==> config.mk <==
export PLATFORM = asap7
export DESIGN_NAME = sc_psrandom_arbiter
export DESIGN_NICKNAME = d
export VERILOG_FILES = /design/src/rtl/sc_psrandom_arbiter_pkg.sv /design/src/rtl/sc_rr_picker.sv /design/src/rtl/sc_psrandom_arbiter.sv
export SDC_FILE = /design/constraint.sdc
export NUM_CORES = 1
export LEC_CHECK = 0
export BUFFER_PORTS_ARGS = -buffer_cell BUFx4_ASAP7_75t_R
export CORE_AREA = 1 1 5.1 5.3
export CORNER = TC
export CTS_BUF_LIST = BUFx4_ASAP7_75t_R
export DETAILED_ROUTE_END_ITERATION = 12
export DIE_AREA = 0 0 6.1 6.3
export PLACE_DENSITY = 0.83
export RECOVER_POWER = 25
export SYNTH_ARGS = -nofsm -noshare
export SYNTH_HDL_FRONTEND = slang
export SYNTH_SLANG_ARGS = --single-unit
==> constraint.sdc <==
# times in ps, capacitances in fF
create_clock -name SC_PSRANDOM_ARBITER_CLOCK_50 -period 185 [get_ports SC_PSRANDOM_ARBITER_CLOCK_50]
set_clock_uncertainty 15 [all_clocks]
set_input_delay 18.5 -clock SC_PSRANDOM_ARBITER_CLOCK_50 [delete_from_list [all_inputs] [get_ports SC_PSRANDOM_ARBITER_CLOCK_50]]
set_output_delay 18.5 -clock SC_PSRANDOM_ARBITER_CLOCK_50 [all_outputs]
set_load 0.5 [all_outputs]
==> src/rtl/sc_psrandom_arbiter_pkg.sv <==
// Shared types and constants for the pseudo-random source arbiter.
// Used by sc_psrandom_arbiter and its picker sub-module.
package sc_psrandom_arbiter_pkg;

    typedef enum logic [2:0] {
        ST_IDLE    = 3'd0,
        ST_CLEAR   = 3'd1,
        ST_LOAD    = 3'd2,
        ST_DELIVER = 3'd3,
        ST_GAP     = 3'd4
    } state_t;

    // Capture-register strobes are active low; this is their idle level.
    localparam logic STROBE_INACTIVE = 1'b1;

    localparam int GRANT_W = 3;

endpackage

==> src/rtl/sc_rr_picker.sv <==
// Combinational winner selection: first request at or above ptr_i, with wrap.
// With SC_PSRANDOM_ARBITER_FIXED_PRIO_EN defined, the lowest requesting index wins.
module sc_rr_picker
    import sc_psrandom_arbiter_pkg::*;
#(
    parameter int NUM_REQ = 2
) (
    input  logic [NUM_REQ-1:0] req_i,
    input  logic [GRANT_W-1:0] ptr_i,
    output logic [GRANT_W-1:0] winner_o,
    output logic               valid_o
);

    logic [7:0] req_pad;

`ifdef SC_PSRANDOM_ARBITER_FIXED_PRIO_EN
    logic unused_ptr;
    assign unused_ptr = ^ptr_i;

    always_comb begin
        req_pad = '0;
        req_pad[NUM_REQ-1:0] = req_i;
        winner_o = '0;
        for (int i = NUM_REQ - 1; i >= 0; i--) begin
            if (req_pad[GRANT_W'(i)]) winner_o = GRANT_W'(i);
        end
    end
`else
    logic [GRANT_W-1:0] cand;

    // Scan from the farthest offset down so the nearest match is written last.
    always_comb begin
        req_pad = '0;
        req_pad[NUM_REQ-1:0] = req_i;
        winner_o = '0;
        cand = '0;
        for (int i = NUM_REQ - 1; i >= 0; i--) begin
            cand = GRANT_W'((int'(ptr_i) + i) % NUM_REQ);
            if (req_pad[cand]) winner_o = cand;
        end
    end
`endif

    assign valid_o = |req_i;

endmodule

==> src/rtl/sc_psrandom_arbiter.sv <==
// Arbiter/sequencer sharing one pseudo-random source and capture register among requesters.
// Define SC_PSRANDOM_ARBITER_FIXED_PRIO_EN for fixed lowest-index priority instead of round-robin.
module sc_psrandom_arbiter
    import sc_psrandom_arbiter_pkg::*;
#(
    parameter int NUM_REQ = 2,
    parameter int MIN_GAP = 2,
    parameter int GAP_W   = 4
) (
    input  logic               SC_PSRANDOM_ARBITER_CLOCK_50,
    input  logic               SC_PSRANDOM_ARBITER_RESET_InHigh,
    input  logic [NUM_REQ-1:0] SC_PSRANDOM_ARBITER_req_InBUS,
    input  logic               SC_PSRANDOM_ARBITER_clear_InLow,
    output logic [NUM_REQ-1:0] SC_PSRANDOM_ARBITER_ack_OutBUS,
    output logic [GRANT_W-1:0] SC_PSRANDOM_ARBITER_grant_OutBUS,
    output logic               SC_PSRANDOM_ARBITER_busy_Out,
    output logic               SC_PSRANDOM_ARBITER_load_OutLow,
    output logic               SC_PSRANDOM_ARBITER_clear_OutLow
);

    state_t             state_q, state_d;
    logic [GRANT_W-1:0] grant_q, grant_d;
    logic [GAP_W-1:0]   gap_q, gap_d;
    logic [GRANT_W-1:0] rr_ptr;
    logic [GRANT_W-1:0] winner;
    logic               any_req;

`ifdef SC_PSRANDOM_ARBITER_FIXED_PRIO_EN
    assign rr_ptr = '0;
`else
    logic [GRANT_W-1:0] rr_q, rr_d;
    logic [GRANT_W-1:0] next_ptr;

    assign rr_ptr   = rr_q;
    assign next_ptr = (grant_q == GRANT_W'(NUM_REQ - 1)) ? '0 : GRANT_W'(grant_q + 3'd1);
`endif

    sc_rr_picker #(
        .NUM_REQ (NUM_REQ)
    ) u_picker (
        .req_i    (SC_PSRANDOM_ARBITER_req_InBUS),
        .ptr_i    (rr_ptr),
        .winner_o (winner),
        .valid_o  (any_req)
    );

    always_ff @(posedge SC_PSRANDOM_ARBITER_CLOCK_50) begin
        if (SC_PSRANDOM_ARBITER_RESET_InHigh) begin
            state_q <= ST_IDLE;
            grant_q <= '0;
            gap_q   <= '0;
`ifndef SC_PSRANDOM_ARBITER_FIXED_PRIO_EN
            rr_q    <= '0;
`endif
        end else begin
            state_q <= state_d;
            grant_q <= grant_d;
            gap_q   <= gap_d;
`ifndef SC_PSRANDOM_ARBITER_FIXED_PRIO_EN
            rr_q    <= rr_d;
`endif
        end
    end

    // Clear beats requests in IDLE; requests and clear are not latched elsewhere.
    always_comb begin
        state_d = state_q;
        grant_d = grant_q;
        gap_d   = gap_q;
`ifndef SC_PSRANDOM_ARBITER_FIXED_PRIO_EN
        rr_d    = rr_q;
`endif
        case (state_q)
            ST_IDLE: begin
                if (!SC_PSRANDOM_ARBITER_clear_InLow) begin
                    state_d = ST_CLEAR;
                end else if (any_req) begin
                    state_d = ST_LOAD;
                    grant_d = winner;
                end
            end
            ST_CLEAR: state_d = ST_IDLE;
            ST_LOAD:  state_d = ST_DELIVER;
            ST_DELIVER: begin
`ifndef SC_PSRANDOM_ARBITER_FIXED_PRIO_EN
                rr_d = next_ptr;
`endif
                if (MIN_GAP == 0) begin
                    state_d = ST_IDLE;
                    gap_d   = '0;
                end else begin
                    state_d = ST_GAP;
                    gap_d   = GAP_W'(MIN_GAP);
                end
            end
            ST_GAP: begin
                gap_d = gap_q - 1'b1;
                if (gap_q <= GAP_W'(1)) state_d = ST_IDLE;
            end
            default: state_d = ST_IDLE;
        endcase
    end

    // Ack is gated by the live request so a withdrawn draw is silently discarded.
    always_comb begin
        SC_PSRANDOM_ARBITER_ack_OutBUS = '0;
        for (int i = 0; i < NUM_REQ; i++) begin
            SC_PSRANDOM_ARBITER_ack_OutBUS[i] = (state_q == ST_DELIVER) &&
                                                (grant_q == GRANT_W'(i)) &&
                                                SC_PSRANDOM_ARBITER_req_InBUS[i];
        end
    end

    assign SC_PSRANDOM_ARBITER_grant_OutBUS = grant_q;
    assign SC_PSRANDOM_ARBITER_busy_Out     = (state_q != ST_IDLE);
    assign SC_PSRANDOM_ARBITER_load_OutLow  = (state_q == ST_LOAD)  ? ~STROBE_INACTIVE : STROBE_INACTIVE;
    assign SC_PSRANDOM_ARBITER_clear_OutLow = (state_q == ST_CLEAR) ? ~STROBE_INACTIVE : STROBE_INACTIVE;

endmodule

## Word level (Yosys, flattened, before mapping)

Cells that the tools add are included.

- Add/sub/neg operators: 3
- $lt $le $gt $ge: 3
- Eq/ne operators: 7
- Muxes and demuxes: 14
- Bitwise gates (word level): 1
- Reduce and logical (&&, ||, !) cells: 11

Operators by type and width:

| kind | number |
|---|---|
| $mux 3 | 5 |
| $pmux 3 s4 | 1 |
| $pmux 4 s2 | 1 |
| $eq 3x1->1 const B | 2 |
| $eq 3x2->1 const B | 2 |
| $logic_not 3->1 | 2 |
| $mux 1 | 6 |
| $le 4x1->1 const B | 1 |
| $logic_and 1x1->1 | 4 |
| $lt 1x4->1 const B | 1 |
| $lt 3x4->1 const B | 1 |
| $sub 4x1->4 const B | 1 |
| $eq 3x3->1 const B | 1 |
| $ne 3x3->1 const B | 1 |
| $reduce_and 3->1 | 1 |
| $reduce_bool 3->1 | 1 |
| $add 1x1->1 const B | 2 |
| $bmux 1 s2 | 1 |
| $ne 2x2->1 const B | 1 |
| $reduce_and 2->1 | 1 |
| $reduce_bool 2->1 | 1 |
| $reduce_or 2->1 | 1 |
| $and 1x1->1 const A | 1 |

- Register bits after elaboration: 11
- Input port bits: 5
- Output and inout bits: 8
- Logic and storage cells: 43

## Longest topological paths before layout

Gate-level depths: netlist (run 1).

- Depth after elaboration: 6
- Depth in mapped cells: 5
- Gate-level depth less buffers: 4

## Modules after synthesis

A second synthesis (run 1) with hierarchy kept.

- Cells, all modules: 95
- Area, all modules: 12.072 um^2

Modules (own cells, without submodules):

| module | times used | cells each | area an instance (um^2) | sequential area each (um^2) |
|---|---|---|---|---|
| sc_psrandom_arbiter | 1 | 89 | 11.620 | 3.791 |
| sc_rr_picker | 1 | 6 | 0.452 | 0.000 |

## Worst setup path before layout (run 1)

Ideal clock, no wire load.

- Kind: reg2reg
- Start point: register state_q[1]
- End point: register gap_q[3]
- Setup time: 5.7 ps
- Arrival: 183.9 ps
- Data required time: 164.3 ps
- Path slack: -19.6 ps
- Cell stages (with the launch flop): 6
- Path buffers: 1
- Period minus slack after synthesis: 204.6 ps
- Path through: DFFHQNx1 BUFx12f INVx1 OR4x1 OA211x2 OA21x2

- Cells in the longest elaborated chain, start to end: 2
- Elaborated cells on any way between the ends: 4
- Classes of those cells: 2 x eq/ne; 1 x mux; 1 x reduce/logical

Ends and longest elaborated chain:

| item | line | text |
|---|---|---|
| from (decl) | sc_psrandom_arbiter.sv:21 | `state_t state_q, state_d;` |
| from (signal assigned) | sc_psrandom_arbiter.sv:56 | `state_q <= state_d;` |
| $eq 3x3->1 or $eq 3x2->1 (tied branches) | sc_psrandom_arbiter.sv:73 | `case (state_q)` |
| $pmux 4 s2 or $reduce_bool 2->1 (tied branches) | n/a |  |
| to (signal assigned) | sc_psrandom_arbiter.sv:58 | `gap_q <= gap_d;` |
| to (decl) | sc_psrandom_arbiter.sv:23 | `logic [GAP_W-1:0] gap_q, gap_d;` |

Several ways; a longest one is shown, not always the timed one.
A chain may end at the register's enable or synchronous reset.

## Worst setup path in the final report (run 1)

- Start point: register state_q[0]
- End point: output port SC_PSRANDOM_ARBITER_ack_OutBUS[1]

- Cells in the longest elaborated chain, start to end: 3

Ends and longest elaborated chain:

| item | line | text |
|---|---|---|
| $eq 3x2->1 | sc_psrandom_arbiter.sv:108 | `SC_PSRANDOM_ARBITER_ack_OutBUS[i] = (state_q == ST_DELIVER) &&` |
| $logic_and 1x1->1 | sc_psrandom_arbiter.sv:108 |  |
| $logic_and 1x1->1 | sc_psrandom_arbiter.sv:109 | `(grant_q == GRANT_W'(i)) &&` |
| to (decl) | sc_psrandom_arbiter.sv:14 | `output logic [NUM_REQ-1:0] SC_PSRANDOM_ARBITER_ack_OutBUS,` |

Every way passes these cells.

==> impl_metrics.csv, run 1 <==
group,metric,value,unit
placed_design,portBuffers,10,
drt,wire_per_inst,1.55,µm
clocking,h-tree-depth,1,
logic_synthesis,syn_inst,65,
logic_synthesis,yosys_warnings,1,
worst_setup_path,crit_fanout,4,
logic_synthesis,syn_avg_cell_area,0.122,µm²
logic_synthesis,ys_seq_area_share,33.1,%
sta,rsz0062_at_grt,"true",
sta,finalCritPeriodShare,129,%
outcome,violations,"negative setup slack",
sta,totalNegativeSetupSlack,-461,ps
drt,dr_wl_m4,12,µm
logic_synthesis,synth_comb_area_leader,"simple AND/OR/NAND/NOR gates",
min_path,hold_class,"primary input to flip-flop",
grt,grt_max_degree,7,
grt,grt_pass1_vias,709,
layout,syn_to_final_growth,55.1,%
clocking,clock-sinks,9,
logic_synthesis,synth_top_area_share,33.1,%
clocking,cts-root-buf,"BUFx4",
logic_synthesis,synth-xor-area-share,0,%
power,power_frac_clock,35.6,%
sta,final-setup-viol-count,13,
floorplan,die_area,38.4,µm²
sta,final.min_clock_period,238,ps
drt,drt-m2-wl,71,µm
worst_setup_path,crit_buf_inv,2,
grt,grt_usage,6.74,%
floorplan,row_count,15,
power,leakage,13.7,nW
floorplan,fp.dieH,6.30,µm
clocking,path_clk_slew,15,ps
power,total_power,0.168,mW
layout,antennaDiodeCount,0,
power,swShare,25.0,%
floorplan,num_io_pins,13,
clocking,numCtsBuffers,3,
drt,post_drt_via_cell_ratio,5.85,
drt,drt-initial-drc-count,12,
floorplan,core-area,16.4,µm²
sta,drv_slew,0,
worst_setup_path,r2r_setup_slack,-45,ps
sta,tightestPinTransition,59.2,ps
logic_synthesis,synth-seq-cells,9,
drt,drc,0,
worst_setup_path,critPathLaunchType,"flip-flop",
logic_synthesis,ys_types,25,
drt,drt_first_pass_iters,2,
power,power_frac_comb,26.0,%
sta,final_hold_viol_count,0,
placed_design,place_inst,108,
worst_setup_path,slowest_stage,"DFFHQNx1",
grt,gr-total-overflow,0,
drt,antenna_left,0,
worst_setup_path,critPathTopFamily,"flip-flops",
sta,setup_ws,-53.2,ps
placed_design,dp_slack,-19.6,ps
worst_setup_path,endpoint_kind,"output pin",
grt,grt_first_pass_wirelength,314,µm
sta,slew_headroom,81.5,%
logic_synthesis,async_flop_share,0,%
drt,wirelength,202,µm
worst_setup_path,crit_chain,"INVx2 -> AND3x4 -> AND3x1 -> BUFx4f",
drt,wl_m3,110,µm
worst_setup_path,slowest_delay,65,ps
logic_synthesis,yosysMostFrequentCell,"DFFHQNx1",
power,power_frac_seq,38.4,%
sta,fmax,4.20,GHz
logic_synthesis,yosys.area.top_type,"DFFHQNx1",
logic_synthesis,ys.flop_type,"DFFHQNx1",
drt,num_vias,760,
layout,drive_gt1_share,53.0,%
worst_setup_path,cp.arrival,205,ps
logic_synthesis,synth_area,7.92,µm²
clocking,clkLatencyLatePin,47,ps
placed_design,hpwlAfterDp,114,µm
logic_synthesis,synth-adder-area-share,0,%
logic_synthesis,synth_compound_area_share,21.0,%
worst_setup_path,required,152,ps
floorplan,die_x,6.10,µm
logic_synthesis,synth_area_leaders,"DFFHQNx1 (33%), NAND2x1 (8.8%), OA211x2 (5.9%)",
power,peakVddDrop,3.38,mV
logic_synthesis,synth_common_cells,"DFFHQNx1 (9), INVx1 (8), NAND2x1 (8)",
clocking,cts_tree,"done",
layout,fillers,60,
logic_synthesis,synth-simple-area-share,30.0,%
power,switching_power,0.0421,mW
worst_setup_path,crit_type,"flip-flop to output pin",
clocking,clock_path_buffers,2,
flow_run,cap_violations,0,
placed_design,place_congestion,0.467,
floorplan,start_util,48.3,%
outcome,status,"finished, violations left",
layout,final-instance-count-excl-fill,130,
power,intPower,0.126,mW
layout,fin_util,74.8,%
layout,final_nets,106,
power,p_per_area,13700,nW/µm²
## per-stage QoR
step                hold WS [ps]  area [µm²]
floorplan                 -0.807        7.95
global placement            28.2        9.84
detailed placement          28.6        9.84
CTS                         8.38        12.1
global route                10.8        12.3
finish                      9.78        12.3
## cells by family (layout without fill, tap and decap cells)
logic type | after synthesis | after routing
AO/OA/AOI/OAI | 14 | 14
buffers and inverters | 15 | 49
flip-flops | 9 | 9
other | 1 | 2
AND/OR/NAND/NOR | 26 | 26
## flip-flops by register name, indices dropped and copies added, names as in the netlist
| register | count |
|---|---|
| SC_PSRANDOM_ARBITER_grant_OutBUS | 1 |
| gap_q | 4 |
| rr_ptr | 1 |
| state_q | 3 |
## area by class of cell
type                    count  area [µm²]  area share [%]
repair buffers             35        3.56            29.0
multi-input cells          40        4.20            34.2
well taps                  30       0.875            7.13
flip-flops and latches      9        2.62            21.4
clock buffers               4       0.408            3.33
inverters                  10       0.525            4.28
tie cells                   2      0.0875           0.713
## repair_timing
action / 4_1_cts / 5_1_grt
hold buffers: 6 / 0
gates resized for setup: 11 / 3
hold endpoints to repair: 3 / 0
endpoints found under the setup margin: 13 / 15
setup buffers: 11 / 3
cloned: 0 / 0
pin swaps: 11 / 9
## worst register-to-register path, stage delays in order (launching register included)
cell	delay [ps]
DFFHQNx1	66
INVx2	14
BUFx3	21
BUFx6f	17
OR4x1	36
OA211x2	34
OA21x2	24
## per-layer routing
| layer | global-route usage [%] | vias up | part of all wire, % |
|---|---|---|---|
| M7 | 0 | - | 0 |
| M6 | 0 | 0 | 0 |
| M5 | 2.29 | 0 | 3.5 |
| M4 | 2.75 | 13 | 5.9 |
| M3 | 14.7 | 48 | 54 |
| M2 | 12.8 | 411 | 35 |
| M1 | - | 288 | - |
## power by group through the flow
stage	clock network, mW	registers (mW)	logic [mW]
after floorplan	0	0.0652	0.0222
after global placement	0	0.0667	0.0294
after detailed placement	0	0.0668	0.0296
after CTS	0.0599	0.0647	0.0418
after global routing	0.0623	0.0646	0.0453
final	0.0598	0.0646	0.0437
## cells in the final DEF (no fill, tap or decap)
cell	instances
AOI21x1	1
INVx5	1
BUFx6f	7
BUFx3	14
NOR2x1	1
OAI21x1	2
OA21x2	2
AO21x1	2
AO32x1	1
NAND2x2	1
NAND2x1	7
OR4x1	1
TIELOx1	2
AOI211x1	2
OR3x2	1
DFFHQNx1	9
AND2x2	1
BUFx4	8
AND3x1	4
AND4x1	4
INVx2	2
INVx1	7
OA211x2	4
BUFx4f	4
AND3x4	1
OR2x2	1
OR3x1	4
BUFx2	6
## final timing paths
kind	startpoint	endpoint	cells after the start
min reg2reg	SC_PSRANDOM_ARBITER_grant_OutBUS[0]	rr_ptr[0]	1
max reg2reg	state_q[1]	gap_q[3]	6
min	SC_PSRANDOM_ARBITER_req_InBUS[0]	SC_PSRANDOM_ARBITER_grant_OutBUS[0]	4
max	state_q[0]	SC_PSRANDOM_ARBITER_ack_OutBUS[1]	4
(Power assumes the default switching activity.)
==> run 2: changes to the inputs <==
Settings changed: ABC_CLOCK_PERIOD_IN_PS from default to 185, CORE_AREA 1 1 5.1 5.3 to default, CORE_UTILIZATION from default to 28, DIE_AREA 0 0 6.1 6.3 to default, PLACE_DENSITY 0.83 to 0.57.
==> run 2 against run 1 <==
Effect of this change: the flow still finishes with violations (negative setup slack); flip-flop and latch count unchanged; routed wire length decreased by 19%; global-route usage decreased by 2.4 points; first-iteration DRC count grew 33%; worst setup slack gained 1.9 ps; sequential power about the same; utilization decreased by 27 points; critical endpoint is now SC_PSRANDOM_ARBITER_ack_OutBUS[0].
==> impl_metrics.csv, run 2 (synthesis results as in run 1) <==
group,metric,value,unit
outcome,status,"finished, violations left",
outcome,violations,"negative setup slack",
floorplan,fp.dieH,7.32,µm
drt,antenna_left,0,
sta,final_hold_viol_count,0,
grt,grt_pass1_vias,672,
floorplan,die_area,53.5,µm²
sta,setup_ws,-51.2,ps
drt,drt-initial-drc-count,16,
power,switching_power,0.0420,mW
worst_setup_path,r2r_start,"state_q[1]",
sta,final-setup-viol-count,12,
placed_design,place_congestion,0.467,
layout,final_cell_area,12.8,µm²
worst_setup_path,startpoint,"state_q[0]",
power,power_frac_clock,34.8,%
grt,grt_max_degree,7,
worst_setup_path,crit_type,"flip-flop to output pin",
placed_design,portBuffers,10,
sta,slew_headroom,82.1,%
placed_design,placed_area,10.2,µm²
drt,drt-m2-wl,56,µm
power,power_frac_comb,27.7,%
floorplan,core-area,26.9,µm²
floorplan,die_x,7.32,µm
min_path,hold_start,"SC_PSRANDOM_ARBITER_req_InBUS[0]",
worst_setup_path,required,152,ps
drt,wl_m3,84,µm
min_path,hold_class,"primary input to flip-flop",
flow_run,cap_violations,0,
grt,grt_usage,4.31,%
sta,final.min_clock_period,236,ps
layout,final_common_cell,"BUFx3",
power,power_frac_seq,37.5,%
layout,largest_reg_flops,4,
layout,largest_register,"gap_q",
power,swShare,24.4,%
worst_setup_path,crit_fanout,4,
layout,syn_to_final_growth,61.5,%
layout,antennaDiodeCount,0,
sta,finalCritPeriodShare,128,%
layout,final_nets,106,
layout,mostFrequentLayoutCells,"BUFx3 (11), BUFx6f (9), DFFHQNx1 (8), BUFx4 (8), INVx1 (7)",
floorplan,num_io_pins,13,
drt,drt_first_pass_iters,4,
sta,rsz0062_at_grt,"true",
worst_setup_path,cp.arrival,203,ps
drt,drc,0,
layout,fillers,150,
placed_design,hpwlAfterDp,112,µm
worst_setup_path,critPathLaunchType,"flip-flop",
clocking,cts-root-buf,"BUFx4",
power,leakage,14.0,nW
layout,drive_gt1_share,56.0,%
grt,grt_first_pass_wirelength,274,µm
clocking,clkLatencyLatePin,47,ps
power,intPower,0.130,mW
grt,gr-total-overflow,0,
drt,wire_per_inst,1.19,µm
clocking,clock-sinks,9,
sta,tightestPinTransition,57.2,ps
floorplan,row_count,19,
clocking,cts_tree,"done",
sta,fmax,4.23,GHz
clocking,numCtsBuffers,3,
drt,dr_wl_m4,8,µm
worst_setup_path,endpoint_kind,"output pin",
floorplan,start_util,29.5,%
clocking,h-tree-depth,1,
power,total_power,0.172,mW
clocking,path_clk_slew,14,ps
clocking,clock_path_buffers,2,
power,peakVddDrop,5.79,mV
sta,drv_slew,0,
drt,num_vias,680,
drt,post_drt_via_cell_ratio,4.93,
drt,wirelength,164,µm
layout,top_regs,"gap_q x4, state_q x3",
power,p_per_area,13500,nW/µm²
==> run 2: through the flow <==
step           hold WS [ps]  setup WS (ps)  utilization [%]  setup TNS (ps)  std cells
6_report               7.98          -51.2             47.6            -433        138
5_1_grt                9.23          -56.1             47.6            -490        138
4_1_cts                8.91          -53.8             45.3            -446        136
3_5_place_dp           30.1          -25.3             38.1            -172        118
3_3_place_gp           29.6          -22.9             38.1            -159        118
2_1_floorplan        -0.807          -13.0                -           -38.4         66
==> run 2: critical path, cell delays in order, from the launching register on <==
cell and delay, ps:
DFFHQNx1 66, INVx2 17, AND3x4 28, AND3x1 27, BUFx4f 18
==> run 2: area by class of cell <==
type	instances	area [µm²]	share of cell area, %
multi-input combinational	40	4.32	33.8
timing repair buffer	35	3.70	29.0
sequential	9	2.64	20.6
tap	38	1.11	8.67
inverter	10	0.525	4.10
clock buffer	4	0.408	3.19
tie	2	0.0875	0.684
==> run 2: power groups by stage <==
stage | logic, mW | clock network, mW | registers [mW]
5_1_grt | 0.0499 | 0.0626 | 0.0646
2_1_floorplan | 0.0222 | 0 | 0.0652
4_1_cts | 0.0419 | 0.0604 | 0.0646
3_5_place_dp | 0.0302 | 0 | 0.0669
3_3_place_gp | 0.0302 | 0 | 0.0669
6_report | 0.0477 | 0.0599 | 0.0644
==> run 2: path summary, 6_finish.rpt <==
path	slack, ps	to	depth (start not counted)
max	-51	SC_PSRANDOM_ARBITER_ack_OutBUS[0]	4
min	8	state_q[1]	4
min reg2reg	60	rr_ptr[0]	1
max reg2reg	-43	gap_q[3]	5
==> run 2: layer usage <==
metal / global-route usage, % / vias to the layer above / share of wire (%)
M1: - / 288 / -
M2: 7.72 / 354 / 34
M3: 8.32 / 25 / 51
M4: 1.06 / 13 / 4.9
M5: 4.24 / 0 / 8.5
M6: 0 / 0 / 0
M7: 0 / - / 0
==> run 2: what timing repair did <==
action	CTS	global route
gates resized for setup	10	10
pin swaps	13	7
setup endpoints to repair	12	13
hold buffers	6	0
endpoints found under the hold margin	3	0
setup buffers	9	2
==> run 3: changes to the inputs <==
Settings changed: CTS_BUF_LIST BUFx4_ASAP7_75t_R to default.
==> run 3 against run 2 <==
Effect of this change: the flow still finishes with violations (negative setup slack); global-route usage down 0.099 points; sequential share of layout area up 0.73 points; critical path depth unchanged; combinational power down 7.8%.
==> impl_metrics.csv, run 3 (synthesis results as in run 1) <==
group,metric,value,unit
layout,largest_reg_flops,4,
drt,num_vias,659,
layout,fillers,157,
drt,wirelength,162,µm
worst_setup_path,ff2ff_path_depth,5,
worst_setup_path,r2r-end,"gap_q[3]",
sta,slew_headroom,82.5,%
layout,largest_register,"gap_q",
grt,grt_usage,4.21,%
power,peakVddDrop,4.33,mV
flow_run,cap_violations,0,
floorplan,row_count,19,
floorplan,core-area,26.9,µm²
sta,tightestPinTransition,56.2,ps
floorplan,start_util,29.5,%
sta,fmax,4.32,GHz
worst_setup_path,critPathLaunchType,"flip-flop",
floorplan,die_area,53.5,µm²
clocking,clock-sinks,9,
worst_setup_path,r2r_start,"state_q[1]",
layout,antennaDiodeCount,0,
sta,final.min_clock_period,231,ps
layout,mostFrequentLayoutCells,"BUFx3 (14), BUFx2 (9), DFFHQNx1 (8)",
worst_setup_path,crit_type,"flip-flop to output pin",
sta,setup_ws,-46.5,ps
min_path,min_to,"state_q[0]",
placed_design,place_inst,118,
min_path,holdPathStages,3,
worst_setup_path,r2r_setup_slack,-44,ps
drt,wire_per_inst,1.18,µm
grt,gr-total-overflow,0,
layout,drive_gt1_share,54.5,%
layout,final_nets,105,
sta,final-setup-viol-count,13,
grt,grt_first_pass_wirelength,273,µm
worst_setup_path,required,152,ps
sta,finalCritPeriodShare,125,%
placed_design,placed_area,10.2,µm²
drt,drt_first_pass_iters,2,
clocking,path_clk_slew,18,ps
clocking,h-tree-depth,1,
grt,grt_pass1_vias,684,
clocking,cts_tree,"done",
placed_design,dp_slack,-25.3,ps
placed_design,portBuffers,10,
clocking,cts-root-buf,"BUFx2",
sta,drv_slew,0,
sta,rsz0062_at_grt,"true",
power,p_per_area,12200,nW/µm²
grt,grt_max_degree,7,
floorplan,num_io_pins,13,
drt,drt-initial-drc-count,31,
placed_design,hpwlAfterDp,112,µm
outcome,violations,"negative setup slack",
clocking,clock_path_buffers,2,
floorplan,fp.dieH,7.32,µm
min_path,hold_class,"primary input to flip-flop",
layout,top_regs,"gap_q x4, state_q x3",
sta,holdWs,1.67,ps
worst_setup_path,cp.arrival,198,ps
worst_setup_path,endpoint_kind,"output pin",
placed_design,place_congestion,0.467,
clocking,clkLatencyLatePin,38,ps
outcome,status,"finished, violations left",
worst_setup_path,crit_fanout,5,
power,total_power,0.151,mW
layout,syn_to_final_growth,56.0,%
layout,final_cell_area,12.3,µm²
clocking,numCtsBuffers,3,
power,leakage,13.3,nW
drt,antenna_left,0,
drt,drc,0,
sta,final_hold_viol_count,0,
layout,final_common_cell,"BUFx3",
drt,post_drt_via_cell_ratio,4.81,
min_path,hold_start,"SC_PSRANDOM_ARBITER_RESET_InHigh",
layout,final-instance-count-excl-fill,137,
floorplan,die_x,7.32,µm
==> run 3: final cells by class <==
class	instances	area (µm²)	share of cell area, %
well taps	38	1.11	8.97
clock buffers	4	0.292	2.36
tie cells	2	0.0875	0.708
multi-input cells	40	4.26	34.5
repair buffers	34	3.44	27.9
flip-flops and latches	9	2.64	21.4
inverters	10	0.525	4.25
==> run 3: power breakdown <==
part | internal, mW | switching (mW) | total [mW] | leakage, nW
clock | 0.0219 | 0.0204 | 0.0423 | 0.273
sequential | 0.0613 | 0.00300 | 0.0643 | 2.05
combinational | 0.0272 | 0.0168 | 0.0440 | 10.9
total | 0.110 | 0.0402 | 0.151 | 13.3
==> run 3: routing by layer <==
layer	part of all wire (%)	routed length (µm)	GRT usage, %
M2	35	56	7.50
M3	53	86	9.00
M4	4.3	7	0.812
M5	6.8	11	3.24
M6	0	0	0
M7	0	0	0
==> run 3: per-stage QoR <==
stage                     TNS, ps  utilization, %
after floorplan             -38.4               -
after global placement       -159            38.1
after detailed placement     -172            38.1
after CTS                    -409            44.7
after global routing         -480            46.0
final                        -407            46.0
==> run 3: worst max path at each step <==
stage          cells past startpoint        from                           endpoint
2_1_floorplan                      4  state_q[1]                           gap_q[3]
3_3_place_gp                       4  state_q[1]  SC_PSRANDOM_ARBITER_ack_OutBUS[1]
3_5_place_dp                       4  state_q[1]                           gap_q[3]
4_1_cts                            4  state_q[1]  SC_PSRANDOM_ARBITER_ack_OutBUS[0]
5_1_grt                            4  state_q[0]  SC_PSRANDOM_ARBITER_ack_OutBUS[0]
6_report                           4  state_q[0]  SC_PSRANDOM_ARBITER_ack_OutBUS[0]
==> run 3: critical path, cell delays in order, from the launching register on <==
cell and delay, ps:
DFFHQNx1 69, INVx2 17, AND3x4 28, AND3x1 27, BUFx4f 18
==> run 3: what timing repair did <==
item                                   4_1_cts  5_1_grt
setup buffers                                8        2
cloned                                       0        0
hold buffers                                 5        0
pin swaps                                   14        6
endpoints found under the hold margin        3        0
setup endpoints to repair                   12       12
gates resized for setup                     10        3
